## src/rtl/mccpu_pkg.sv

```systemverilog
// mccpu_pkg: shared constants for the multi-cycle MIPS controller.
//   Opcode/funct encodings, ALU operation codes, datapath select codes,
//   controller state encoding and a small decode helper.
package mccpu_pkg;

    // Opcodes (IR[31:26])
    localparam logic [5:0] OP_RTYPE = 6'h00;
    localparam logic [5:0] OP_J     = 6'h02;
    localparam logic [5:0] OP_JAL   = 6'h03;
    localparam logic [5:0] OP_BEQ   = 6'h04;
    localparam logic [5:0] OP_BNE   = 6'h05;
    localparam logic [5:0] OP_ADDI  = 6'h08;
    localparam logic [5:0] OP_ANDI  = 6'h0C;
    localparam logic [5:0] OP_ORI   = 6'h0D;
    localparam logic [5:0] OP_LUI   = 6'h0F;
    localparam logic [5:0] OP_LW    = 6'h23;
    localparam logic [5:0] OP_SW    = 6'h2B;

    // R-type funct codes (IR[5:0])
    localparam logic [5:0] FN_SLL  = 6'h00;
    localparam logic [5:0] FN_SRL  = 6'h02;
    localparam logic [5:0] FN_JR   = 6'h08;
    localparam logic [5:0] FN_ADD  = 6'h20;
    localparam logic [5:0] FN_ADDU = 6'h21;
    localparam logic [5:0] FN_SUB  = 6'h22;
    localparam logic [5:0] FN_SUBU = 6'h23;
    localparam logic [5:0] FN_AND  = 6'h24;
    localparam logic [5:0] FN_OR   = 6'h25;
    localparam logic [5:0] FN_XOR  = 6'h26;
    localparam logic [5:0] FN_NOR  = 6'h27;
    localparam logic [5:0] FN_SLT  = 6'h2A;
    localparam logic [5:0] FN_SLTU = 6'h2B;

    // ALU operation codes; zero-extended to ALUOP_W at the ports
    localparam logic [3:0] ALU_NOP  = 4'h0;
    localparam logic [3:0] ALU_ADD  = 4'h1;
    localparam logic [3:0] ALU_SUB  = 4'h2;
    localparam logic [3:0] ALU_AND  = 4'h3;
    localparam logic [3:0] ALU_OR   = 4'h4;
    localparam logic [3:0] ALU_SLT  = 4'h5;
    localparam logic [3:0] ALU_SLTU = 4'h6;
    localparam logic [3:0] ALU_SLL  = 4'h7;
    localparam logic [3:0] ALU_SRL  = 4'h8;
    localparam logic [3:0] ALU_XOR  = 4'h9;
    localparam logic [3:0] ALU_NOR  = 4'hA;
    localparam logic [3:0] ALU_LUI  = 4'hB;

    // Next-PC, write-data, destination-register and ALU source selects
    localparam logic [1:0] NPC_PC4 = 2'b00;
    localparam logic [1:0] NPC_BR  = 2'b01;
    localparam logic [1:0] NPC_J   = 2'b10;
    localparam logic [1:0] NPC_JR  = 2'b11;

    localparam logic [1:0] WD_ALU  = 2'b00;
    localparam logic [1:0] WD_MDR  = 2'b01;
    localparam logic [1:0] WD_PC   = 2'b10;
    localparam logic [1:0] WD_LUI  = 2'b11;

    localparam logic [1:0] GPR_RD  = 2'b00;
    localparam logic [1:0] GPR_RT  = 2'b01;
    localparam logic [1:0] GPR_31  = 2'b10;

    localparam logic [1:0] SRCA_PC    = 2'b00;
    localparam logic [1:0] SRCA_RS    = 2'b01;
    localparam logic [1:0] SRCA_SHAMT = 2'b10;

    localparam logic [1:0] SRCB_RT     = 2'b00;
    localparam logic [1:0] SRCB_FOUR   = 2'b01;
    localparam logic [1:0] SRCB_IMM    = 2'b10;
    localparam logic [1:0] SRCB_IMMSL2 = 2'b11;

    typedef enum logic [3:0] {
        S_INIT   = 4'h0,
        S_FETCH  = 4'h1,
        S_DECODE = 4'h2,
        S_EXE_R  = 4'h3,
        S_EXE_I  = 4'h4,
        S_MEMADR = 4'h5,
        S_MEMRD  = 4'h6,
        S_MEMWR  = 4'h7,
        S_WB_ALU = 4'h8,
        S_WB_MEM = 4'h9,
        S_BRANCH = 4'hA,
        S_JUMP   = 4'hB,
        S_TRAP   = 4'hC
    } state_e;

    // Shifts take their A operand from shamt rather than rs
    function automatic logic is_shift(input logic [5:0] fn);
        return (fn == FN_SLL) || (fn == FN_SRL);
    endfunction

endpackage

```

## src/rtl/mccpu_ctrl_if.sv

```systemverilog
// mccpu_ctrl_if: controller <-> datapath bundle.
//   master : controller side (consumes op/funct/zero/mem_ready, drives strobes)
//   slave  : datapath/memory side
//   Inputs : op, funct, zero, mem_ready
//   Outputs: pc_write, ir_write, reg_write, mem_read, mem_write, iord, ext_op,
//            alu_op[ALUOP_W], alu_srca, alu_srcb, npc_op, gpr_sel, wd_sel,
//            illegal, retire, state[4]
interface mccpu_ctrl_if #(
    parameter int ALUOP_W = 4
);
    logic [5:0]         op;
    logic [5:0]         funct;
    logic               zero;
    logic               mem_ready;

    logic               pc_write;
    logic               ir_write;
    logic               reg_write;
    logic               mem_read;
    logic               mem_write;
    logic               iord;
    logic               ext_op;
    logic [ALUOP_W-1:0] alu_op;
    logic [1:0]         alu_srca;
    logic [1:0]         alu_srcb;
    logic [1:0]         npc_op;
    logic [1:0]         gpr_sel;
    logic [1:0]         wd_sel;
    logic               illegal;
    logic               retire;
    logic [3:0]         state;

    modport master (
        input  op, funct, zero, mem_ready,
        output pc_write, ir_write, reg_write, mem_read, mem_write, iord, ext_op,
               alu_op, alu_srca, alu_srcb, npc_op, gpr_sel, wd_sel,
               illegal, retire, state
    );

    modport slave (
        output op, funct, zero, mem_ready,
        input  pc_write, ir_write, reg_write, mem_read, mem_write, iord, ext_op,
               alu_op, alu_srca, alu_srcb, npc_op, gpr_sel, wd_sel,
               illegal, retire, state
    );
endinterface

```

## src/rtl/mccpu_alu_dec.sv

```systemverilog
// mccpu_alu_dec: combinational instruction decode.
//   i_op, i_funct -> o_alu_op (operation for the EXE phase), o_legal
//   (instruction is part of the supported set). ALUOP_W must be >= 4.
module mccpu_alu_dec
    import mccpu_pkg::*;
#(
    parameter int ALUOP_W = 4
) (
    input  logic [5:0]         i_op,
    input  logic [5:0]         i_funct,
    output logic [ALUOP_W-1:0] o_alu_op,
    output logic               o_legal
);
    logic [3:0] w_code;

    always_comb begin
        w_code  = ALU_NOP;
        o_legal = 1'b1;
        case (i_op)
            OP_RTYPE: begin
                case (i_funct)
                    FN_ADD, FN_ADDU: w_code = ALU_ADD;
                    FN_SUB, FN_SUBU: w_code = ALU_SUB;
                    FN_AND:          w_code = ALU_AND;
                    FN_OR:           w_code = ALU_OR;
                    FN_XOR:          w_code = ALU_XOR;
                    FN_NOR:          w_code = ALU_NOR;
                    FN_SLT:          w_code = ALU_SLT;
                    FN_SLTU:         w_code = ALU_SLTU;
                    FN_SLL:          w_code = ALU_SLL;
                    FN_SRL:          w_code = ALU_SRL;
                    FN_JR:           w_code = ALU_NOP;
                    default:         o_legal = 1'b0;
                endcase
            end
            OP_ADDI:        w_code = ALU_ADD;
            OP_ANDI:        w_code = ALU_AND;
            OP_ORI:         w_code = ALU_OR;
            OP_LUI:         w_code = ALU_LUI;
            OP_LW, OP_SW:   w_code = ALU_ADD;
            OP_BEQ, OP_BNE: w_code = ALU_SUB;
            OP_J, OP_JAL:   w_code = ALU_NOP;
            default:        o_legal = 1'b0;
        endcase
    end

    assign o_alu_op = ALUOP_W'(w_code);
endmodule

```

## src/rtl/mccpu_ctrl.sv

```systemverilog
// mccpu_ctrl: multi-cycle MIPS control unit (Moore FSM, outputs decoded from
//   state plus op/funct/zero/mem_ready).
//   clk, rstn : clock, asynchronous active-low reset
//   bus       : mccpu_ctrl_if.master (instruction fields, memory handshake,
//               datapath strobes/selects, illegal, retire, debug state)
//   Optional MCCTRL_PERF_EN: adds PERF_W and cycle_cnt/instr_cnt counters.
module mccpu_ctrl
    import mccpu_pkg::*;
#(
    parameter int ALUOP_W         = 4,
    parameter bit TRAP_ON_ILLEGAL = 1'b1
`ifdef MCCTRL_PERF_EN
    ,
    parameter int PERF_W          = 32
`endif
) (
    input  logic            clk,
    input  logic            rstn,
`ifdef MCCTRL_PERF_EN
    output logic [PERF_W-1:0] cycle_cnt,
    output logic [PERF_W-1:0] instr_cnt,
`endif
    mccpu_ctrl_if.master    bus
);
    localparam logic [ALUOP_W-1:0] L_NOP = ALUOP_W'(ALU_NOP);
    localparam logic [ALUOP_W-1:0] L_ADD = ALUOP_W'(ALU_ADD);
    localparam logic [ALUOP_W-1:0] L_SUB = ALUOP_W'(ALU_SUB);

    state_e             r_state, w_next;
    logic [ALUOP_W-1:0] w_dec_alu, w_alu_op;
    logic               w_legal;
    logic               w_pc_write, w_ir_write, w_reg_write;
    logic               w_mem_read, w_mem_write, w_iord, w_ext_op, w_retire;
    logic [1:0]         w_srca, w_srcb, w_npc, w_gpr, w_wd;

    mccpu_alu_dec #(.ALUOP_W(ALUOP_W)) u_alu_dec (
        .i_op     (bus.op),
        .i_funct  (bus.funct),
        .o_alu_op (w_dec_alu),
        .o_legal  (w_legal)
    );

    // Reset forces INIT, whose outputs are all zero, so strobes drop as soon
    // as rstn falls without waiting for a clock edge.
    always_ff @(posedge clk or negedge rstn) begin
        if (!rstn) r_state <= S_INIT;
        else       r_state <= w_next;
    end

    always_comb begin
        w_next      = r_state;
        w_pc_write  = 1'b0;
        w_ir_write  = 1'b0;
        w_reg_write = 1'b0;
        w_mem_read  = 1'b0;
        w_mem_write = 1'b0;
        w_iord      = 1'b0;
        w_ext_op    = 1'b0;
        w_retire    = 1'b0;
        w_alu_op    = L_NOP;
        w_srca      = SRCA_PC;
        w_srcb      = SRCB_RT;
        w_npc       = NPC_PC4;
        w_gpr       = GPR_RD;
        w_wd        = WD_ALU;
        case (r_state)
            S_INIT: w_next = S_FETCH;
            S_FETCH: begin
                w_mem_read = 1'b1;
                if (bus.mem_ready) begin
                    w_ir_write = 1'b1;
                    w_pc_write = 1'b1;
                    w_next     = S_DECODE;
                end
            end
            S_DECODE: begin
                // Branch target PC+4 + (imm<<2) lands in ALUOut for BRANCH
                w_srcb   = SRCB_IMMSL2;
                w_alu_op = L_ADD;
                case (bus.op)
                    OP_RTYPE:                       w_next = (bus.funct == FN_JR) ? S_JUMP : S_EXE_R;
                    OP_ADDI, OP_ANDI, OP_ORI, OP_LUI: w_next = S_EXE_I;
                    OP_LW, OP_SW:                   w_next = S_MEMADR;
                    OP_BEQ, OP_BNE:                 w_next = S_BRANCH;
                    OP_J, OP_JAL:                   w_next = S_JUMP;
                    default:                        w_next = S_TRAP;
                endcase
                // Unknown funct under R-type is also illegal, hence the
                // override after the opcode dispatch.
                if (!w_legal) begin
                    if (TRAP_ON_ILLEGAL) begin
                        w_next = S_TRAP;
                    end else begin
                        w_retire = 1'b1;
                        w_next   = S_FETCH;
                    end
                end
            end
            S_EXE_R: begin
                w_srca   = is_shift(bus.funct) ? SRCA_SHAMT : SRCA_RS;
                w_alu_op = w_dec_alu;
                w_next   = S_WB_ALU;
            end
            S_EXE_I: begin
                // Only addi sign-extends; logical immediates zero-extend
                w_srca   = SRCA_RS;
                w_srcb   = SRCB_IMM;
                w_ext_op = (bus.op == OP_ADDI);
                w_alu_op = w_dec_alu;
                w_next   = S_WB_ALU;
            end
            S_WB_ALU: begin
                w_reg_write = 1'b1;
                w_gpr       = (bus.op == OP_RTYPE) ? GPR_RD : GPR_RT;
                w_wd        = (bus.op == OP_LUI) ? WD_LUI : WD_ALU;
                w_retire    = 1'b1;
                w_next      = S_FETCH;
            end
            S_MEMADR: begin
                w_srca   = SRCA_RS;
                w_srcb   = SRCB_IMM;
                w_ext_op = 1'b1;
                w_alu_op = L_ADD;
                w_next   = (bus.op == OP_LW) ? S_MEMRD : S_MEMWR;
            end
            S_MEMRD: begin
                w_mem_read = 1'b1;
                w_iord     = 1'b1;
                if (bus.mem_ready) w_next = S_WB_MEM;
            end
            S_WB_MEM: begin
                w_reg_write = 1'b1;
                w_gpr       = GPR_RT;
                w_wd        = WD_MDR;
                w_retire    = 1'b1;
                w_next      = S_FETCH;
            end
            S_MEMWR: begin
                w_mem_write = 1'b1;
                w_iord      = 1'b1;
                if (bus.mem_ready) begin
                    w_retire = 1'b1;
                    w_next   = S_FETCH;
                end
            end
            S_BRANCH: begin
                w_srca     = SRCA_RS;
                w_alu_op   = L_SUB;
                w_npc      = NPC_BR;
                w_pc_write = ((bus.op == OP_BEQ) &&  bus.zero) ||
                             ((bus.op == OP_BNE) && !bus.zero);
                w_retire   = 1'b1;
                w_next     = S_FETCH;
            end
            S_JUMP: begin
                // PC already holds PC+4 from FETCH, which is the jal link value
                w_pc_write = 1'b1;
                w_npc      = (bus.op == OP_RTYPE) ? NPC_JR : NPC_J;
                if (bus.op == OP_JAL) begin
                    w_reg_write = 1'b1;
                    w_gpr       = GPR_31;
                    w_wd        = WD_PC;
                end
                w_retire = 1'b1;
                w_next   = S_FETCH;
            end
            S_TRAP:  w_next = S_TRAP;
            default: w_next = S_INIT;
        endcase
    end

    assign bus.pc_write  = w_pc_write;
    assign bus.ir_write  = w_ir_write;
    assign bus.reg_write = w_reg_write;
    assign bus.mem_read  = w_mem_read;
    assign bus.mem_write = w_mem_write;
    assign bus.iord      = w_iord;
    assign bus.ext_op    = w_ext_op;
    assign bus.alu_op    = w_alu_op;
    assign bus.alu_srca  = w_srca;
    assign bus.alu_srcb  = w_srcb;
    assign bus.npc_op    = w_npc;
    assign bus.gpr_sel   = w_gpr;
    assign bus.wd_sel    = w_wd;
    assign bus.retire    = w_retire;
    // TRAP only exits through reset, so the flag is sticky by construction
    assign bus.illegal   = (r_state == S_TRAP);
    assign bus.state     = r_state;

`ifdef MCCTRL_PERF_EN
    logic [PERF_W-1:0] r_cycle_cnt, r_instr_cnt;

    always_ff @(posedge clk or negedge rstn) begin
        if (!rstn) begin
            r_cycle_cnt <= '0;
            r_instr_cnt <= '0;
        end else begin
            if (r_state != S_INIT && r_state != S_TRAP) r_cycle_cnt <= r_cycle_cnt + PERF_W'(1);
            if (w_retire)                               r_instr_cnt <= r_instr_cnt + PERF_W'(1);
        end
    end

    assign cycle_cnt = r_cycle_cnt;
    assign instr_cnt = r_instr_cnt;
`endif
endmodule

```

## src/flat_wrapper.sv

```systemverilog
// flat-port wrapper written by rule: the top's interface ports become plain ports
module mccpu_ctrl_flat import mccpu_pkg::*;
#(
    parameter int ALUOP_W         = 4,
    parameter bit TRAP_ON_ILLEGAL = 1'b1

)
  (clk, rstn, bus_op, bus_funct, bus_zero, bus_mem_ready, bus_pc_write, bus_ir_write, bus_reg_write, bus_mem_read, bus_mem_write, bus_iord, bus_ext_op, bus_alu_op, bus_alu_srca, bus_alu_srcb, bus_npc_op, bus_gpr_sel, bus_wd_sel, bus_illegal, bus_retire, bus_state);
  mccpu_ctrl_if #(.ALUOP_W(ALUOP_W)) bus_i ();
  input  logic clk;
  input  logic rstn;
  input wire logic [$bits(bus_i.op)-1:0] bus_op;
  input wire logic [$bits(bus_i.funct)-1:0] bus_funct;
  input wire logic [$bits(bus_i.zero)-1:0] bus_zero;
  input wire logic [$bits(bus_i.mem_ready)-1:0] bus_mem_ready;
  output wire logic [$bits(bus_i.pc_write)-1:0] bus_pc_write;
  output wire logic [$bits(bus_i.ir_write)-1:0] bus_ir_write;
  output wire logic [$bits(bus_i.reg_write)-1:0] bus_reg_write;
  output wire logic [$bits(bus_i.mem_read)-1:0] bus_mem_read;
  output wire logic [$bits(bus_i.mem_write)-1:0] bus_mem_write;
  output wire logic [$bits(bus_i.iord)-1:0] bus_iord;
  output wire logic [$bits(bus_i.ext_op)-1:0] bus_ext_op;
  output wire logic [$bits(bus_i.alu_op)-1:0] bus_alu_op;
  output wire logic [$bits(bus_i.alu_srca)-1:0] bus_alu_srca;
  output wire logic [$bits(bus_i.alu_srcb)-1:0] bus_alu_srcb;
  output wire logic [$bits(bus_i.npc_op)-1:0] bus_npc_op;
  output wire logic [$bits(bus_i.gpr_sel)-1:0] bus_gpr_sel;
  output wire logic [$bits(bus_i.wd_sel)-1:0] bus_wd_sel;
  output wire logic [$bits(bus_i.illegal)-1:0] bus_illegal;
  output wire logic [$bits(bus_i.retire)-1:0] bus_retire;
  output wire logic [$bits(bus_i.state)-1:0] bus_state;
  assign bus_i.op = bus_op;
  assign bus_i.funct = bus_funct;
  assign bus_i.zero = bus_zero;
  assign bus_i.mem_ready = bus_mem_ready;
  assign bus_pc_write = bus_i.pc_write;
  assign bus_ir_write = bus_i.ir_write;
  assign bus_reg_write = bus_i.reg_write;
  assign bus_mem_read = bus_i.mem_read;
  assign bus_mem_write = bus_i.mem_write;
  assign bus_iord = bus_i.iord;
  assign bus_ext_op = bus_i.ext_op;
  assign bus_alu_op = bus_i.alu_op;
  assign bus_alu_srca = bus_i.alu_srca;
  assign bus_alu_srcb = bus_i.alu_srcb;
  assign bus_npc_op = bus_i.npc_op;
  assign bus_gpr_sel = bus_i.gpr_sel;
  assign bus_wd_sel = bus_i.wd_sel;
  assign bus_illegal = bus_i.illegal;
  assign bus_retire = bus_i.retire;
  assign bus_state = bus_i.state;
  mccpu_ctrl #(.ALUOP_W(ALUOP_W), .TRAP_ON_ILLEGAL(TRAP_ON_ILLEGAL)) u_core (.clk(clk), .rstn(rstn), .bus(bus_i));
endmodule
```

## config.mk

```make
export PLATFORM = ihp-sg13g2
export DESIGN_NAME = mccpu_ctrl_flat
export DESIGN_NICKNAME = d
export VERILOG_FILES = /design/src/rtl/mccpu_pkg.sv /design/src/rtl/mccpu_ctrl_if.sv /design/src/rtl/mccpu_alu_dec.sv /design/src/rtl/mccpu_ctrl.sv /design/src/flat_wrapper.sv
export SDC_FILE = /design/constraint.sdc
export NUM_CORES = 1
export LEC_CHECK = 0
export ABC_AREA = 0
export BUFFER_PORTS_ARGS = -buffer_cell sg13g2_buf_2
export CORE_AREA = 18 18 81 84
export DETAILED_ROUTE_END_ITERATION = 12
export DIE_AREA = 0 0 99 102
export PLACE_DENSITY = 0.74
export SLEW_MARGIN = 40
export SYNTH_ARGS = -nofsm -noshare
export SYNTH_HDL_FRONTEND = slang
export SYNTH_SLANG_ARGS = --single-unit
```

## constraint.sdc

```tcl
create_clock -name clk -period 2.7 [get_ports clk]
set_input_delay 0.54 -clock clk [delete_from_list [all_inputs] [get_ports clk]]
set_output_delay 0.54 -clock clk [all_outputs]
set_load 0.005 [all_outputs]
```

## ihp-sg13g2_excerpts/config.mk

```make
# From ihp-sg13g2/config.mk (excerpt)
# The design's config.mk overrides what is set with ?=.
export DONT_USE_CELLS += \
sg13g2_lgcp_1 \
sg13g2_sighold \
sg13g2_slgcp_1 \
sg13g2_dfrbp_2
export IO_PLACER_V ?= Metal2
export IO_PLACER_H ?= Metal3
export MIN_ROUTING_LAYER    ?= Metal2
export MAX_ROUTING_LAYER    ?= Metal5
```

## ihp-sg13g2_excerpts/tech.lef

```lef
# From ihp-sg13g2/lef/sg13g2_tech.lef (excerpt)
LAYER Metal2
  TYPE ROUTING ;
  DIRECTION VERTICAL ;
  PITCH 0.48 ;
  WIDTH 0.20 ;
END Metal2
LAYER Metal3
  TYPE ROUTING ;
  DIRECTION HORIZONTAL ;
  PITCH 0.42 ;
  WIDTH 0.20 ;
END Metal3
LAYER Metal4
  TYPE ROUTING ;
  DIRECTION VERTICAL ;
  PITCH 0.48 ;
  WIDTH 0.20 ;
END Metal4
LAYER Metal5
  TYPE ROUTING ;
  DIRECTION HORIZONTAL ;
  PITCH 0.42 ;
  WIDTH 0.20 ;
END Metal5
# From ihp-sg13g2/lef/sg13g2_stdcell.lef (excerpt)
SITE CoreSite
  CLASS CORE ;
  SIZE 0.48 BY 3.78 ;
END CoreSite
```

## ihp-sg13g2_excerpts/setRC.tcl

```tcl
# From ihp-sg13g2/setRC.tcl (excerpt)
# kohm/um and pF/um, for estimates until the routed wires are extracted.
set_layer_rc -layer Metal2 -resistance 2.53519E-03 -capacitance 1.69121E-04
set_layer_rc -layer Metal3 -resistance 1.54329E-03 -capacitance 1.82832E-04
set_layer_rc -layer Metal4 -resistance 6.31424E-04 -capacitance 1.66454E-04
set_layer_rc -layer Metal5 -resistance 6.84051E-04 -capacitance 8.57431E-05
set_wire_rc -signal -resistance 2.07259E-03 -capacitance 1.73072E-04
set_wire_rc -clock -resistance 2.48603E-03 -capacitance 1.44812E-04
```

## ihp-sg13g2_excerpts/cells.lib

```liberty
/* An excerpt, not the whole library; the values are those that the flow read. It holds, for a
   selection of cell families, the type with the most instances after synthesis. It also covers part
   of the worst setup path after synthesis. Some of that path's arcs have their delay table, with
   only the index points near the path's slews and loads. Where several tables fit an arc's edges,
   the slowest sets its delay; tables that set no delay on this path are left out. Further tables
   are examples, with their first few index points only. Other cells, attributes and tables are
   omitted. */
/* ihp-sg13g2/lib/sg13g2_stdcell_typ_1p20V_25C.lib */
library (sg13g2_stdcell_typ_1p20V_25C) {
  delay_model : table_lookup;
  capacitive_load_unit (1,pf);
  leakage_power_unit : "1pW";
  time_unit : "1ns";
  voltage_unit : "1V";
  nom_temperature : 25;
  nom_voltage : 1.2;
  operating_conditions (sg13g2_stdcell_typ_1p20V_25C) {
    process : 1;
    temperature : 25;
    voltage : 1.2;
  }
  power_lut_template (POWER_7x7ds1) {
    variable_1 : input_transition_time;
    variable_2 : total_output_net_capacitance;
  }
  lu_table_template (TIMING_DELAY_7x7ds1) {
    variable_1 : input_net_transition;
    variable_2 : total_output_net_capacitance;
  }
  cell (sg13g2_a21oi_1) {
    area : 9.072;
    cell_leakage_power : 114.477;
    pin (Y) {
      direction : "output";
      function : "!((A1*A2)+B1)";
      max_capacitance : 0.3;
    }
    pin (A1) {
      direction : "input";
      capacitance : 0.00301392;
    }
    pin (A2) {
      direction : "input";
      capacitance : 0.00304949;
    }
    pin (B1) {
      direction : "input";
      capacitance : 0.00287829;
    }
  }
  cell (sg13g2_a221oi_1) {
    area : 14.5152;
    pin (Y) {
      direction : "output";
      function : "!((A1*A2)+(B1*B2)+C1)";
      max_capacitance : 0.3;
      timing () {
        related_pin : "B2";
        timing_sense : negative_unate;
        timing_type : combinational;
        when : "(A1 * !A2 * B1 * !C1)";
        cell_fall (TIMING_DELAY_7x7ds1) {
          index_1 ("0.0186, 0.0966");
          index_2 ("0.001, 0.0234");
          values ( \
            "0.0498867, 0.144557", \
            "0.0800068, 0.18212" \
          );
        }
      }
    }
    pin (A1) {
      direction : "input";
      capacitance : 0.00296655;
    }
    pin (A2) {
      direction : "input";
      capacitance : 0.00300247;
    }
    pin (B1) {
      direction : "input";
      capacitance : 0.00292453;
    }
    pin (B2) {
      direction : "input";
      capacitance : 0.00302059;
    }
    pin (C1) {
      direction : "input";
      capacitance : 0.0028559;
    }
  }
  cell (sg13g2_buf_16) {
    area : 45.36;
    pin (X) {
      direction : "output";
      function : "A";
      max_capacitance : 4.8;
      timing () {
        related_pin : "A";
        timing_sense : positive_unate;
        timing_type : combinational;
        cell_fall (TIMING_DELAY_7x7ds1) {
          index_1 ("0.0186, 0.0966");
          index_2 ("0.001, 0.3744");
          values ( \
            "0.0631229, 0.12956", \
            "0.100157, 0.167888" \
          );
        }
      }
    }
    pin (A) {
      direction : "input";
      capacitance : 0.0170499;
    }
  }
  cell (sg13g2_nand4_1) {
    area : 10.8864;
    pin (Y) {
      direction : "output";
      function : "!(A*B*C*D)";
      max_capacitance : 0.3;
      timing () {
        related_pin : "C";
        timing_sense : negative_unate;
        timing_type : combinational;
        cell_fall (TIMING_DELAY_7x7ds1) {
          index_1 ("0.0186, 0.0966, 0.174");
          index_2 ("0.001, 0.0234");
          values ( \
            "0.0791897, 0.257114", \
            "0.10484, 0.287102", \
            "0.122763, 0.31317" \
          );
        }
      }
    }
    pin (A) {
      direction : "input";
      capacitance : 0.00287103;
    }
    pin (B) {
      direction : "input";
      capacitance : 0.00301034;
    }
    pin (C) {
      direction : "input";
      capacitance : 0.00302907;
    }
    pin (D) {
      direction : "input";
      capacitance : 0.00299934;
    }
  }
  cell (sg13g2_nor2_1) {
    area : 7.2576;
    cell_leakage_power : 82.9235;
    pin (Y) {
      direction : "output";
      function : "!(A+B)";
      max_capacitance : 0.3;
      timing () {
        related_pin : "B";
        timing_sense : negative_unate;
        timing_type : combinational;
        cell_rise (TIMING_DELAY_7x7ds1) {
          index_1 ("0.0966, 0.174, 0.3294, 0.6408");
          index_2 ("0.001, 0.0234");
          values ( \
            "0.0583183, 0.203188", \
            "0.0706742, 0.236449", \
            "0.0875366, 0.294866", \
            "0.110238, 0.382659" \
          );
        }
      }
    }
    pin (A) {
      direction : "input";
      capacitance : 0.00304068;
    }
    pin (B) {
      direction : "input";
      capacitance : 0.00291906;
    }
  }
  cell (sg13g2_nor2_2) {
    area : 10.8864;
    pin (Y) {
      direction : "output";
      function : "!(A+B)";
      max_capacitance : 0.3;
      timing () {
        related_pin : "A";
        timing_sense : negative_unate;
        timing_type : combinational;
        cell_rise (TIMING_DELAY_7x7ds1) {
          index_1 ("0.0186, 0.0966");
          index_2 ("0.001, 0.0234");
          values ( \
            "0.0393946, 0.106203", \
            "0.0627281, 0.136898" \
          );
        }
      }
    }
    pin (A) {
      direction : "input";
      capacitance : 0.00580332;
    }
    pin (B) {
      direction : "input";
      capacitance : 0.00560432;
    }
  }
  cell (sg13g2_o21ai_1) {
    area : 9.072;
    cell_leakage_power : 126.64;
    pin (Y) {
      direction : "output";
      function : "!((A1+A2)*B1)";
      max_capacitance : 0.3;
      timing () {
        related_pin : "A2";
        timing_sense : negative_unate;
        timing_type : combinational;
        cell_rise (TIMING_DELAY_7x7ds1) {
          index_1 ("0.0186, 0.0966, 0.174");
          index_2 ("0.001, 0.0234, 0.039");
          values ( \
            "0.0584838, 0.216364, 0.323736", \
            "0.0878974, 0.251992, 0.359716", \
            "0.108542, 0.286795, 0.394957" \
          );
        }
      }
      internal_power () {
        related_pin : "B1";
        rise_power (POWER_7x7ds1) {
          index_1 ("0.0186, 0.0966");
          index_2 ("0.001, 0.0234");
          values ( \
            "0.00172614, 0.00224959", \
            "0.00156982, 0.00200902" \
          );
        }
      }
    }
    pin (A1) {
      direction : "input";
      capacitance : 0.00337155;
    }
    pin (A2) {
      direction : "input";
      capacitance : 0.0033406;
    }
    pin (B1) {
      direction : "input";
      capacitance : 0.00320963;
    }
  }
}
```

## Word level (Yosys, flattened, before mapping)

Cells that the tools add are included.
W data, S select, Z words.

| operators by class | value |
|---|---|
| equality and inequality tests | 37 |
| multiplexer cells | 33 |
| reduce and logical (&&, ||, !) cells | 27 |

Operator list:

| cell | number |
|---|---|
| $eq A6 B6 Y1 const B | 12 |
| $pmux W4 S10 | 1 |
| $pmux W4 S8 | 1 |
| $eq A6 B4 Y1 const B | 5 |
| $pmux W4 S6 | 1 |
| $reduce_or A2 Y1 | 11 |
| $eq A4 B4 Y1 const B | 5 |
| $mux W4 | 5 |
| $pmux W4 S5 | 1 |
| $eq A6 B2 Y1 const B | 3 |
| $eq A4 B3 Y1 const B | 4 |
| $reduce_or A13 Y1 | 1 |
| $eq A6 B3 Y1 const B | 2 |
| $logic_not A6 Y1 | 2 |
| $pmux W2 S2 | 3 |
| $pmux W2 S3 | 2 |
| $pmux W4 S3 | 1 |
| $mux W1 | 10 |
| $reduce_or A10 Y1 | 1 |
| $eq A4 B2 Y1 const B | 2 |
| $pmux W1 S2 | 4 |
| $reduce_or A4 Y1 | 2 |
| $mux W2 | 3 |
| $ne A2 B2 Y1 const B | 3 |
| 9 further kinds | 12 |

| storage, ports and cells | value |
|---|---|
| register bits | 4 |
| input port bits | 16 |
| output and inout port bits | 27 |
| word-level logic and storage cells | 98 |

## Depth between registers and ports, before layout

| logic depth | value |
|---|---|
| word-level depth | 6 |
| mapped depth | 6 |
| depth with buffers taken out | 5 |

## Modules after synthesis

From an unflattened synthesis, not the netlist that was laid out.

| second synthesis, totals | value |
|---|---|
| cells, all modules | 186 |
| area, all modules | 2030.2 sq um |

Modules (own cells, without submodules):

| module | times used | cells an instance | area each (sq um) |
|---|---|---|---|
| mccpu_ctrl | 1 | 124 | 1404.3 |
| mccpu_alu_dec | 1 | 62 | 625.9 |

## Worst setup path after synthesis

No wires, ideal clock.

| timing path | value |
|---|---|
| path type | input-to-output |
| from | input bus_op[1] |
| to | output bus_alu_op[1] |
| arrival | 1.134 ns |
| setup slack | 1.026 ns |
| cell stages on the path | 6 |
| buffers on the path | 1 |
| path through | buf_16 nor2_2 nand4_1 nor2_1 a221oi_1 o21ai_1 |

| on the way | value |
|---|---|
| cells in the longest elaborated chain, start to end | 4 |
| elaborated cells on any way between the ends | 13 |

Ends and longest elaborated chain:

| item | line | text |
|---|---|---|
| from (decl) | flat_wrapper.sv:12 | `input wire logic [$bits(bus_i.op)-1:0] bus_op;` |
| $eq A6 B6 Y1 (tied with other cells) | mccpu_alu_dec.sv:19 | `case (i_op)` |
| $reduce_or A3 Y1 (no source line) or $reduce_or A2 Y1 (tied branches) | - |  |
| $pmux W4 S6 * | mccpu_alu_dec.sv:19 |  |
| $pmux W4 S3 * | mccpu_ctrl.sv:66 | `case (r_state)` |
| to (decl) | flat_wrapper.sv:23 | `output wire logic [$bits(bus_i.alu_op)-1:0] bus_alu_op;` |

Mark *: on every way between the ends. The rest lies on a longest branch, timed or not.

## Final worst setup path

| timing path | value |
|---|---|
| from | input bus_op[0] |
| to | output bus_alu_op[1] |

The elaborated chain is that of the path after synthesis.

## Cells and area after synthesis, for the excerpt's cell types

Cells by type:

| cell type | number | area of all instances (sq um) |
|---|---|---|
| nor2_1 | 18 | 130.6 |
| o21ai_1 | 15 | 136.1 |
| a21oi_1 | 13 | 117.9 |
| a221oi_1 | 4 | 58.1 |
| nand4_1 | 4 | 43.5 |
| nor2_2 | 4 | 43.5 |
| buf_16 | 2 | 90.7 |
| types not in the excerpt (21) | 108 | 1199.2 |
| total | 168 | 1819.7 |

## Cell delays on the worst setup path before layout

No wires, ideal clock.

| start of the path | value |
|---|---|
| path type | input-to-output |
| input arrival | 0.5400 ns |

Arcs:

| cell type | pins | edge in and out | input slew (ns) | output load (pF) | arc delay (ns) | output arrival (ns) |
|---|---|---|---|---|---|---|
| buf_16 | A to X | fall to fall | 0.0000 | 0.0316 | 0.0597 | 0.5997 |
| nor2_2 | A to Y | fall to rise | 0.0213 | 0.0092 | 0.0647 | 0.6644 |
| nand4_1 | C to Y | rise to fall | 0.0560 | 0.0136 | 0.1928 | 0.8572 |
| nor2_1 | B to Y | fall to rise | 0.1842 | 0.0031 | 0.0875 | 0.9447 |
| a221oi_1 | B2 to Y | rise to fall | 0.0732 | 0.0032 | 0.0806 | 1.0252 |
| o21ai_1 | A2 to Y | fall to rise | 0.0742 | 0.0050 | 0.1084 | 1.1337 |

| at the end point | value |
|---|---|
| arrival | 1.1337 ns |
| data required time | 2.1600 ns |
| setup slack | 1.0263 ns |

==> impl_metrics.ini <==
[clocking]
clock_sinks = 4
cts_tree = done
clk_latency_ps = 130
htree_levels = 1
path_clk_slew_ps = 30
cts_made_buffers = 3
cts_resized = 0
root_buffer = buf_2
cts_setup_buffers = 0
cts_hold_buffers = 0
clock_path_buffers = 2

[yosys]
yosysWarnings = 1
synthFlopType = dfrbpq_1
netlist_instances = 168
synth_comb_area_leader = simple AND/OR/NAND/NOR gates
synth_area_leaders = dfrbpq_1 11%, o21ai_1 7.5%, nor2_1 7.2%
synth_seq_cells = 4
synth_compound_area_share_pct = 24.52
synth_top_area_cell = dfrbpq_1
netlist_area_um2 = 1820
synth_xor_area_share_pct = 2.393
synthMuxAreaShare_pct = 0.9971
synth_cell_types = 28
ys_seq_area_share_pct = 10.77
yosysMostFrequentCell = nor2_1
synthSimpleGateAreaFrac_pct = 50.75
synth_common_cells = 18 x nor2_1, 15 x o21ai_1, 13 x a21oi_1, 11 x nand2b_1, 10 x nand2_1
synth.avg_cell_area_um2 = 10.83
post-synth-top-area-fraction_pct = 10.77
syn-num-nets = 184

[timing]
fin_crit_sh_pct = 75.38
rsz0062_at_grt = no
tightest_slew_ps = 256.4
hold_violations = 0
skew_ps = 2.204
finalSetupViolations = 0
min_period_ps = 2035
relSlewSlack_pct = 89.77
drv_fanout = 0
worst_hold_slack_ps = 453.6
tns_ps = 0
fmax_ghz = 0.4913
slew_viol_final = 0

[place]
place_congestion = 0.4895
port_buffers = 42
dp_hpwl_um = 3939
post_dp_cell_area_um2 = 2159

[cells_and_area]
drive_above_1_share_pct = 22.48
largest_reg_flops = 4
areaGrowthSynthToFinish_pct = 20.14
antenna-diode-count = 0
finalCoreUtilization_pct = 54.52
fin_area_um2 = 2186
fin_nets = 236
fillers = 271

[job]
maxCapViolations = 0

[drt]
dr.pass1.iters = 4
drt-total-wl_um = 4637
drt_drc_violations_left = 0
detail-route-antenna-nets = 0
vias = 1358
via_per_inst = 6.229
post_drt_wl_per_cell_um = 21.27
initialDrtViolationCount = 101

[critical_path]
cp.arrival_ps = 1500
startpoint_type = input pin
worstPathMaxFanout = 8
criticalPathCategory = in2out
crit_path_end_kind = output pin
worstPathRequired_ps = 2160

[global_route]
grt_pass1_vias = 1308
antenna_found_initial = 0
grt_pass1_wl_um = 7675
grt_max_degree = 9
overflow = 0
grt_usage_pct = 6.456

[floorplan]
taps = 0
die_area_um2 = 10100
ios = 43
coreArea_um2 = 4010
rows = 17
dieHeight_um = 102
die_w_um = 99
start_util_pct = 45.38

[pwr]
power.density_nw_per_um2 = 266.7
p_leak_nw = 118.3
vdd_drop_max_uv = 1199

[worst_hold_path]
hold_class = reg2reg

[outcome]
status = finished clean
-- metrics by stage --
stage,power (mW),std cells,setup WS (ps)
6_report,0.5830,218,664.7
5_1_grt,0.6425,218,560.6
4_1_cts,0.5852,218,675.9
3_5_place_dp,0.5476,215,675.8
3_3_place_gp,0.5467,215,700.6
2_1_floorplan,0.3923,168,1026
-- worst paths after layout --
path                       depth (start not counted)                  end                start  slack, ps
max in group asynchronous                          1  u_core.bus.state[0]                 rstn       2080
min in group asynchronous                          1  u_core.bus.state[2]                 rstn        600
max reg2reg                                        7  u_core.bus.state[0]  u_core.bus.state[2]       1520
min reg2reg                                        3  u_core.bus.state[2]  u_core.bus.state[2]        450
min                                                3  u_core.bus.state[2]  u_core.bus.state[2]        450
max                                                8        bus_alu_op[1]            bus_op[0]        660
-- power breakdown --
group          internal, mW  switching (mW)
Sequential            0.118          0.0190
Clock                0.0216          0.0133
Combinational         0.188           0.223
Total                 0.328           0.255
-- worst max-delay path, stage by stage --
cell and delay [ps]:
buf_2 70, buf_1 140, nor2_2 100, nand4_1 250, nor2_1 100, a221oi_1 90, o21ai_1 110, buf_2 100
-- cell type report --
type	count	area, µm²	share of cell area (%)
multi-input cells	146	1432	65.48
repair buffers	56	482.6	22.07
flip-flops and latches	4	196.0	8.963
inverters	9	48.99	2.241
clock buffers	3	27.22	1.245
-- layout by cell type (no fill, tap or decap), types with 2 or more instances in the layout --
cell type	instances
a21o_1	8
a21oi_1	13
a221oi_1	4
a22oi_1	3
and2_1	6
and3_1	2
buf_1	14
buf_2	45
dfrbpq_1	4
inv_1	9
nand2_1	10
nand2b_1	11
nand3_1	7
nand3b_1	4
nand4_1	4
nor2_1	18
nor2_2	4
nor2b_1	8
nor3_1	7
nor4_1	7
o21ai_1	15
or2_1	4
or3_1	6
xor2_1	2
-- layer usage --
metal / part of all wire (%) / up-vias / wire (µm) / GRT usage, %
Metal5: 0 / - / 0 / 0
Metal4: 4.8 / 0 / 221 / 0
Metal3: 44 / 59 / 2048 / 9.922
Metal2: 51 / 599 / 2367 / 16.55
Metal1: - / 700 / - / -
-- cells by family after synthesis --
group,Yosys count
multiplexers,1
AO/OA/AOI/OAI,43
XOR/XNOR,3
flip-flops,4
AND/OR/NAND/NOR,99
buffers and inverters,18
Note: power is estimated with default switching activity, not from simulation.
